$ cat src/rtl/core_trace_buffer_if.sv
// Bundle of control, sample, trigger and readout signals for core_trace_buffer.
// master drives stimulus and consumes readout; slave is the trace buffer.
interface core_trace_buffer_if #(
    parameter int DATA_W = 32,
    parameter int DEPTH  = 64
);
    localparam int CW = $clog2(DEPTH) + 1;

    logic              arm;
    logic              abort;
    logic              sample_en;
    logic [DATA_W-1:0] pc_in;
    logic [DATA_W-1:0] data_in;
    logic              trig_en;
    logic [DATA_W-1:0] trig_pc;
    logic              trig_force;
    logic              armed;
    logic              triggered;
    logic              done;
    logic [CW-1:0]     count;
    logic              rd_start;
    logic              rd_valid;
    logic              rd_ready;
    logic [DATA_W-1:0] rd_pc;
    logic [DATA_W-1:0] rd_data;
    logic              rd_last;

    modport master (
        output arm, abort, sample_en, pc_in, data_in, trig_en, trig_pc, trig_force,
        output rd_start, rd_ready,
        input  armed, triggered, done, count, rd_valid, rd_pc, rd_data, rd_last
    );

    modport slave (
        input  arm, abort, sample_en, pc_in, data_in, trig_en, trig_pc, trig_force,
        input  rd_start, rd_ready,
        output armed, triggered, done, count, rd_valid, rd_pc, rd_data, rd_last
    );
endinterface

$ cat src/rtl/core_trace_buffer.sv
// Triggerable circular trace of {pc, data} retire samples, read back oldest-first.
// state | meaning
// IDLE  | no capture; waits for arm
// ARMED | capturing pre-trigger history, watching for a hit
// POST  | trigger seen; capturing post_cnt more samples
// DONE  | buffer frozen; waits for rd_start
// READ  | streaming the window out over rd_valid/rd_ready
module core_trace_buffer #(
    parameter int DATA_W    = 32,
    parameter int DEPTH     = 64,
    parameter int POST_TRIG = 16
) (
    input  logic                clk,
    input  logic                rst,
    core_trace_buffer_if.slave  bus
);
    localparam int AW = $clog2(DEPTH);
    localparam int CW = AW + 1;

    typedef enum logic [2:0] {S_IDLE, S_ARMED, S_POST, S_DONE, S_READ} state_t;

    state_t            r_state;
    logic [DATA_W-1:0] r_mem_pc   [DEPTH];
    logic [DATA_W-1:0] r_mem_data [DEPTH];
    logic [AW-1:0]     r_wr_ptr;
    logic [AW-1:0]     r_rd_ptr;
    logic [AW-1:0]     r_post_cnt;
    logic [CW-1:0]     r_count;
    logic [CW-1:0]     r_rd_rem;
    logic              r_armed;
    logic              r_triggered;
    logic              r_done;
    logic              r_rd_valid;

    wire w_capturing = (r_state == S_ARMED) || (r_state == S_POST);
    wire w_wr_en     = w_capturing && bus.sample_en && !bus.abort;
    wire w_hit       = bus.sample_en &&
                       (bus.trig_force || (bus.trig_en && (bus.pc_in == bus.trig_pc)));
    wire [CW-1:0] w_count_inc = (r_count == CW'(DEPTH)) ? r_count : r_count + CW'(1);

    // Buffer contents are deliberately left unreset.
    always_ff @(posedge clk) begin
        if (w_wr_en) begin
            r_mem_pc[r_wr_ptr]   <= bus.pc_in;
            r_mem_data[r_wr_ptr] <= bus.data_in;
        end
    end

    always_ff @(posedge clk or posedge rst) begin
        if (rst) begin
            r_state     <= S_IDLE;
            r_wr_ptr    <= '0;
            r_rd_ptr    <= '0;
            r_post_cnt  <= '0;
            r_count     <= '0;
            r_rd_rem    <= '0;
            r_armed     <= 1'b0;
            r_triggered <= 1'b0;
            r_done      <= 1'b0;
            r_rd_valid  <= 1'b0;
        end else if (bus.abort) begin
            r_state     <= S_IDLE;
            r_wr_ptr    <= '0;
            r_count     <= '0;
            r_armed     <= 1'b0;
            r_triggered <= 1'b0;
            r_done      <= 1'b0;
            r_rd_valid  <= 1'b0;
        end else begin
            case (r_state)
                S_IDLE: begin
                    if (bus.arm) begin
                        r_state  <= S_ARMED;
                        r_wr_ptr <= '0;
                        r_count  <= '0;
                        r_armed  <= 1'b1;
                    end
                end
                S_ARMED: begin
                    if (bus.sample_en) begin
                        r_wr_ptr <= r_wr_ptr + AW'(1);
                        r_count  <= w_count_inc;
                        if (w_hit) begin
                            r_armed <= 1'b0;
                            if (POST_TRIG == 0) begin
                                r_state <= S_DONE;
                                r_done  <= 1'b1;
                            end else begin
                                r_state     <= S_POST;
                                r_post_cnt  <= AW'(POST_TRIG);
                                r_triggered <= 1'b1;
                            end
                        end
                    end
                end
                S_POST: begin
                    if (bus.sample_en) begin
                        r_wr_ptr   <= r_wr_ptr + AW'(1);
                        r_count    <= w_count_inc;
                        r_post_cnt <= r_post_cnt - AW'(1);
                        if (r_post_cnt == AW'(1)) begin
                            r_state     <= S_DONE;
                            r_triggered <= 1'b0;
                            r_done      <= 1'b1;
                        end
                    end
                end
                S_DONE: begin
                    if (bus.rd_start) begin
                        // A full buffer has wrapped, so the oldest entry sits at wr_ptr.
                        r_state    <= S_READ;
                        r_rd_ptr   <= (r_count == CW'(DEPTH)) ? r_wr_ptr : '0;
                        r_rd_rem   <= r_count;
                        r_rd_valid <= 1'b1;
                    end
                end
                S_READ: begin
                    if (bus.rd_ready) begin
                        r_rd_ptr <= r_rd_ptr + AW'(1);
                        r_rd_rem <= r_rd_rem - CW'(1);
                        if (r_rd_rem == CW'(1)) begin
                            r_state    <= S_IDLE;
                            r_rd_valid <= 1'b0;
                            r_done     <= 1'b0;
                        end
                    end
                end
                default: r_state <= S_IDLE;
            endcase
        end
    end

    assign bus.armed     = r_armed;
    assign bus.triggered = r_triggered;
    assign bus.done      = r_done;
    assign bus.count     = r_count;
    assign bus.rd_valid  = r_rd_valid;
    assign bus.rd_pc     = r_rd_valid ? r_mem_pc[r_rd_ptr]   : '0;
    assign bus.rd_data   = r_rd_valid ? r_mem_data[r_rd_ptr] : '0;
    assign bus.rd_last   = r_rd_valid && (r_rd_rem == CW'(1));

endmodule

$ cat src/flat_wrapper.sv
// flat-port wrapper written by rule: the top's interface ports become plain ports
module core_trace_buffer_flat 
#(
    parameter int DATA_W    = 32,
    parameter int DEPTH     = 64,
    parameter int POST_TRIG = 16
)
  (clk, rst, bus_arm, bus_abort, bus_sample_en, bus_pc_in, bus_data_in, bus_trig_en, bus_trig_pc, bus_trig_force, bus_rd_start, bus_rd_ready, bus_armed, bus_triggered, bus_done, bus_count, bus_rd_valid, bus_rd_pc, bus_rd_data, bus_rd_last);
  core_trace_buffer_if #(.DATA_W(DATA_W), .DEPTH(DEPTH)) bus_i ();
  input  logic clk;
  input  logic rst;
  input wire logic [$bits(bus_i.arm)-1:0] bus_arm;
  input wire logic [$bits(bus_i.abort)-1:0] bus_abort;
  input wire logic [$bits(bus_i.sample_en)-1:0] bus_sample_en;
  input wire logic [$bits(bus_i.pc_in)-1:0] bus_pc_in;
  input wire logic [$bits(bus_i.data_in)-1:0] bus_data_in;
  input wire logic [$bits(bus_i.trig_en)-1:0] bus_trig_en;
  input wire logic [$bits(bus_i.trig_pc)-1:0] bus_trig_pc;
  input wire logic [$bits(bus_i.trig_force)-1:0] bus_trig_force;
  input wire logic [$bits(bus_i.rd_start)-1:0] bus_rd_start;
  input wire logic [$bits(bus_i.rd_ready)-1:0] bus_rd_ready;
  output wire logic [$bits(bus_i.armed)-1:0] bus_armed;
  output wire logic [$bits(bus_i.triggered)-1:0] bus_triggered;
  output wire logic [$bits(bus_i.done)-1:0] bus_done;
  output wire logic [$bits(bus_i.count)-1:0] bus_count;
  output wire logic [$bits(bus_i.rd_valid)-1:0] bus_rd_valid;
  output wire logic [$bits(bus_i.rd_pc)-1:0] bus_rd_pc;
  output wire logic [$bits(bus_i.rd_data)-1:0] bus_rd_data;
  output wire logic [$bits(bus_i.rd_last)-1:0] bus_rd_last;
  assign bus_i.arm = bus_arm;
  assign bus_i.abort = bus_abort;
  assign bus_i.sample_en = bus_sample_en;
  assign bus_i.pc_in = bus_pc_in;
  assign bus_i.data_in = bus_data_in;
  assign bus_i.trig_en = bus_trig_en;
  assign bus_i.trig_pc = bus_trig_pc;
  assign bus_i.trig_force = bus_trig_force;
  assign bus_i.rd_start = bus_rd_start;
  assign bus_i.rd_ready = bus_rd_ready;
  assign bus_armed = bus_i.armed;
  assign bus_triggered = bus_i.triggered;
  assign bus_done = bus_i.done;
  assign bus_count = bus_i.count;
  assign bus_rd_valid = bus_i.rd_valid;
  assign bus_rd_pc = bus_i.rd_pc;
  assign bus_rd_data = bus_i.rd_data;
  assign bus_rd_last = bus_i.rd_last;
  core_trace_buffer #(.DATA_W(DATA_W), .DEPTH(DEPTH), .POST_TRIG(POST_TRIG)) u_core (.clk(clk), .rst(rst), .bus(bus_i));
endmodule
$ cat config.mk
export PLATFORM = ihp-sg13g2
export DESIGN_NAME = core_trace_buffer_flat
export DESIGN_NICKNAME = d
export VERILOG_FILES = /design/src/rtl/core_trace_buffer_if.sv /design/src/rtl/core_trace_buffer.sv /design/src/flat_wrapper.sv
export SDC_FILE = /design/constraint.sdc
export NUM_CORES = 2
export LEC_CHECK = 0
export BUFFER_PORTS_ARGS = -buffer_cell sg13g2_buf_2
export CAP_MARGIN = 5
export CORE_MARGIN = 35
export CORE_UTILIZATION = 55
export DETAILED_ROUTE_END_ITERATION = 6
export PLACE_DENSITY = 0.74
export SYNTH_ARGS = -nofsm -noshare
export SYNTH_HDL_FRONTEND = slang
export SYNTH_SLANG_ARGS = --single-unit
$ cat constraint.sdc
create_clock -name clk -period 3.66 [get_ports clk]
set_input_delay 0.732 -clock clk [delete_from_list [all_inputs] [get_ports clk]]
set_output_delay 0.732 -clock clk [all_outputs]
set_load 0.05 [all_outputs]
==> results.py <==
metrics = {
    "sta": {
        "slew_headroom_pct": 66.6,
        "finalHoldViolations": 0,
        "setup-violations-final": 0,
        "worstMarginPinSlew_ns": 0.837,
        "fmax_mhz": 300,
        "drv_fanout": 10,
        "hold-worst-slack_ns": 0.312,
        "layout_min_cycle_time_ns": 3.33,
        "finalCritPeriodShare_pct": 91.0,
        "slew_violations": 0,
        "fin_skew_ns": 0.0413,
        "rsz0062_at_grt": "true",
    },
    "cts": {
        "cts_htree_levels": 7,
        "numCtsBuffers": 714,
        "clk_latency_ns": 0.60,
        "cts_tree": "built",
        "cts_sinks": 4135,
        "cts-hold-fix-buffers": 0,
        "clk_pin_slew_worst_paths_ns": 0.02,
        "ctsLongestPathBuffers": 5,
        "clockRootBuffer": "buf_16",
    },
    "final_layout": {
        "drive_gt1_share_pct": 9.43,
        "area_delta_synth_final_pct": 19.3,
        "layout.cells.non_filler": 17600,
        "final_net_count": 17700,
        "fillers": 26200,
        "finalInstanceArea_um2": 416000,
    },
    "critical_path": {
        "path_delay_family": "buffers and inverters",
        "worstPathRequired_ns": 2.93,
        "path_buf_inv": 7,
        "cp_num_cells": 11,
        "r2r_start": "u_core.r_state[1]",
        "slowest_delay_ns": 0.29,
        "arrival_ns": 2.60,
        "crit_chain": "buf_16, buf_4, buf_8, buf_4, buf_4, buf_4, mux4_1, mux4_1, a22oi_1, o21ai_1, buf_4",
        "cp-start-kind": "flip-flop",
        "endpoint_kind": "output port",
        "crit_fanout": 8,
        "reg2reg_depth": 11,
        "path_common_cell": "buf_4",
        "path_class": "flip-flop to output port",
        "slowest_stage": "dfrbpq_2",
        "r2r_slack_ns": 0.95,
        "rr_endpoint": "u_core.r_mem_data[3][2]",
    },
    "floorplan": {
        "die_w_um": 866,
        "tap-cell-count": 0,
        "fp.dieH_um": 866,
        "coreArea_um2": 629000,
        "rows": 209,
        "die-area_um2": 751000,
        "start_util_pct": 55.5,
        "ioPinCount": 181,
    },
    "placed_design": {
        "dpl.hpwl_um": 563000,
        "port-buffer-count": 180,
        "dp_cells": 16900,
        "postPlaceCellArea_um2": 383000,
        "place_congestion": 0.483,
    },
    "power_and_ir_drop": {
        "ir_drop_uv": 10400,
        "finalPower_mw": 112,
        "p_leak_nw": 16500,
        "powerDensity_nw_per_um2": 269,
    },
    "detailed_routing": {
        "drt-metal2-wl_um": 377000,
        "avgViaCountPerCell": 6.29,
        "metal4WireLength_um": 20800,
        "antenna_left": 0,
        "num_vias": 111000,
        "dr.pass1.iters": 5,
        "wirelength_um": 745000,
        "drt-initial-drc-count": 5949,
        "metal3RoutedLength_um": 345000,
        "wl_per_cell_um": 42.3,
        "drc": 0,
    },
    "min_path": {
        "hp-start": "u_core.r_rd_rem[5]",
        "worst_hold_path.num_cells": 2,
        "hold_class": "flip-flop to flip-flop",
        "whs_endpoint": "u_core.r_rd_rem[5]",
    },
    "yosys": {
        "syn-instance-count": 11900,
        "synth_seq_cells": 4135,
        "synth_comb_area_leader": "multiplexers",
        "synthXorXnorAreaFrac_pct": 0.146,
        "synthMuxAreaShare_pct": 34.5,
        "synth_compound_area_share_pct": 1.33,
        "synthFlopType": "dfrbpq_1",
        "yosys.area_share.simple_pct": 1.36,
        "yosysWarnings": 1,
        "ys_types": 36,
        "ys_seq_area_share_pct": 58.1,
        "avgSynthCellArea_um2": 29.2,
        "netlist_area_um2": 349000,
    },
    "grt": {
        "grt_pass1_vias": 119000,
        "grt_pass1_wl_um": 1050000,
        "overflow": 0,
        "grt_max_degree": 17,
        "track_usage_pct": 12.4,
        "antenna_found_initial": 20,
    },
    "outcome": {
        "violations": "fanout limit",
        "status": "complete, but fails checks",
    },
    "job": {
        "drv_cap": 0,
    },
}
worst max-delay path by stage:
stage                       start       endpoint  slack [ns]
6_report       u_core.r_rd_ptr[1]  bus_rd_pc[28]        0.33
4_1_cts        u_core.r_rd_ptr[1]  bus_rd_pc[24]      0.0002
2_1_floorplan  u_core.r_rd_ptr[0]  bus_rd_pc[21]        1.36
3_5_place_dp   u_core.r_rd_ptr[3]  bus_rd_pc[26]        0.42
5_1_grt        u_core.r_rd_ptr[3]  bus_rd_pc[26]       -0.07
3_3_place_gp   u_core.r_rd_ptr[3]  bus_rd_pc[26]        0.45
cells in the mapped netlist, types with 20 or more instances:
cell type	n	area (um^2)
o21ai_1	223	2020
nand3_1	20	181
xnor2_1	31	450
mux4_1	1203	45800
buf_4	191	2770
mux2_1	4105	74500
nand2b_1	126	1140
buf_2	297	2690
nor2b_1	24	218
nor2_1	44	319
a21oi_1	163	1480
a22oi_1	101	1100
and2_1	148	1340
nor2_2	21	229
dfrbpq_1	4135	203000
buf_8	215	5070
nand2_1	57	414
buf_1	716	5200
final cells by class:
cell class / instances / area [um^2] / area share [%]
Antenna cell: 25 / 136 / 0.0327
Clock buffer: 719 / 32600 / 7.84
Clock inverter: 1 / 5.44 / 0.00131
Inverter: 19 / 109 / 0.0262
Multi-Input combinational cell: 6356 / 130000 / 31.3
Sequential cell: 4135 / 203000 / 48.7
Tie cell: 4096 / 29700 / 7.14
Timing Repair Buffer: 2256 / 20700 / 4.97
per-stage QoR:
step,setup slack (ns),setup TNS [ns],util [%]
2_1_floorplan,1.36,0,-
3_3_place_gp,0.453,0,60.8
3_5_place_dp,0.421,0,60.8
4_1_cts,0.000236,0,66.0
5_1_grt,-0.0737,-0.203,66.1
6_report,0.328,0,66.1
timing repair:
item                       CTS  global route
pin swaps                    7            20
resized for setup           63           157
setup buffers                4             0
setup endpoints to repair   64            62
worst min-delay path: stages, from the launching register on:
cell and delay [ns]:
dfrbpq_1 0.19, nand2_1 0.04, o21ai_1 0.04
cell usage in the layout, fill, tap and decap left out, types with 51 or more instances in the layout:
cell type,n
dfrbpq_1,4132
mux2_1,4105
tiehi,4096
buf_1,1374
mux4_1,1203
buf_16,728
buf_2,597
o21ai_1,223
buf_4,178
a21oi_1,163
and2_1,147
nand2b_1,126
a22oi_1,101
buf_8,98
nand2_1,51
where the power goes:
part	internal [mW]	switching, mW	total, mW
clock	28.6	14.2	42.8
sequential	62.3	0.304	62.6
combinational	3.02	3.31	6.33
total	93.9	17.8	112
kinds of logic after synthesis:
family,after synthesis
simple gates,522
mux,5308
other cells,1
flops,4135
buf+inv,1444
compound gates,491
xor+xnor,35
registers in the layout, summed over array words and instances (netlist names):
name,count
u_core.r_mem_pc,2048
u_core.bus.done,1
u_core.bus.armed,1
u_core.r_mem_data,2048
u_core.r_rd_rem,7
u_core.bus.rd_valid,1
u_core.r_post_cnt,6
u_core.r_wr_ptr,6
u_core.r_state,3
u_core.bus.count,7
u_core.r_rd_ptr,6
u_core.bus.triggered,1
per-layer routing:
layer | track usage [%] | up-vias | part of all wire (%)
Metal4 | 0.408 | 72 | 2.8
Metal3 | 21.1 | 1967 | 46
Metal1 | - | 56000 | -
Metal2 | 28.5 | 52700 | 51
Metal5 | 0.103 | - | 0.24
Power figures use the tool's default switching activity.
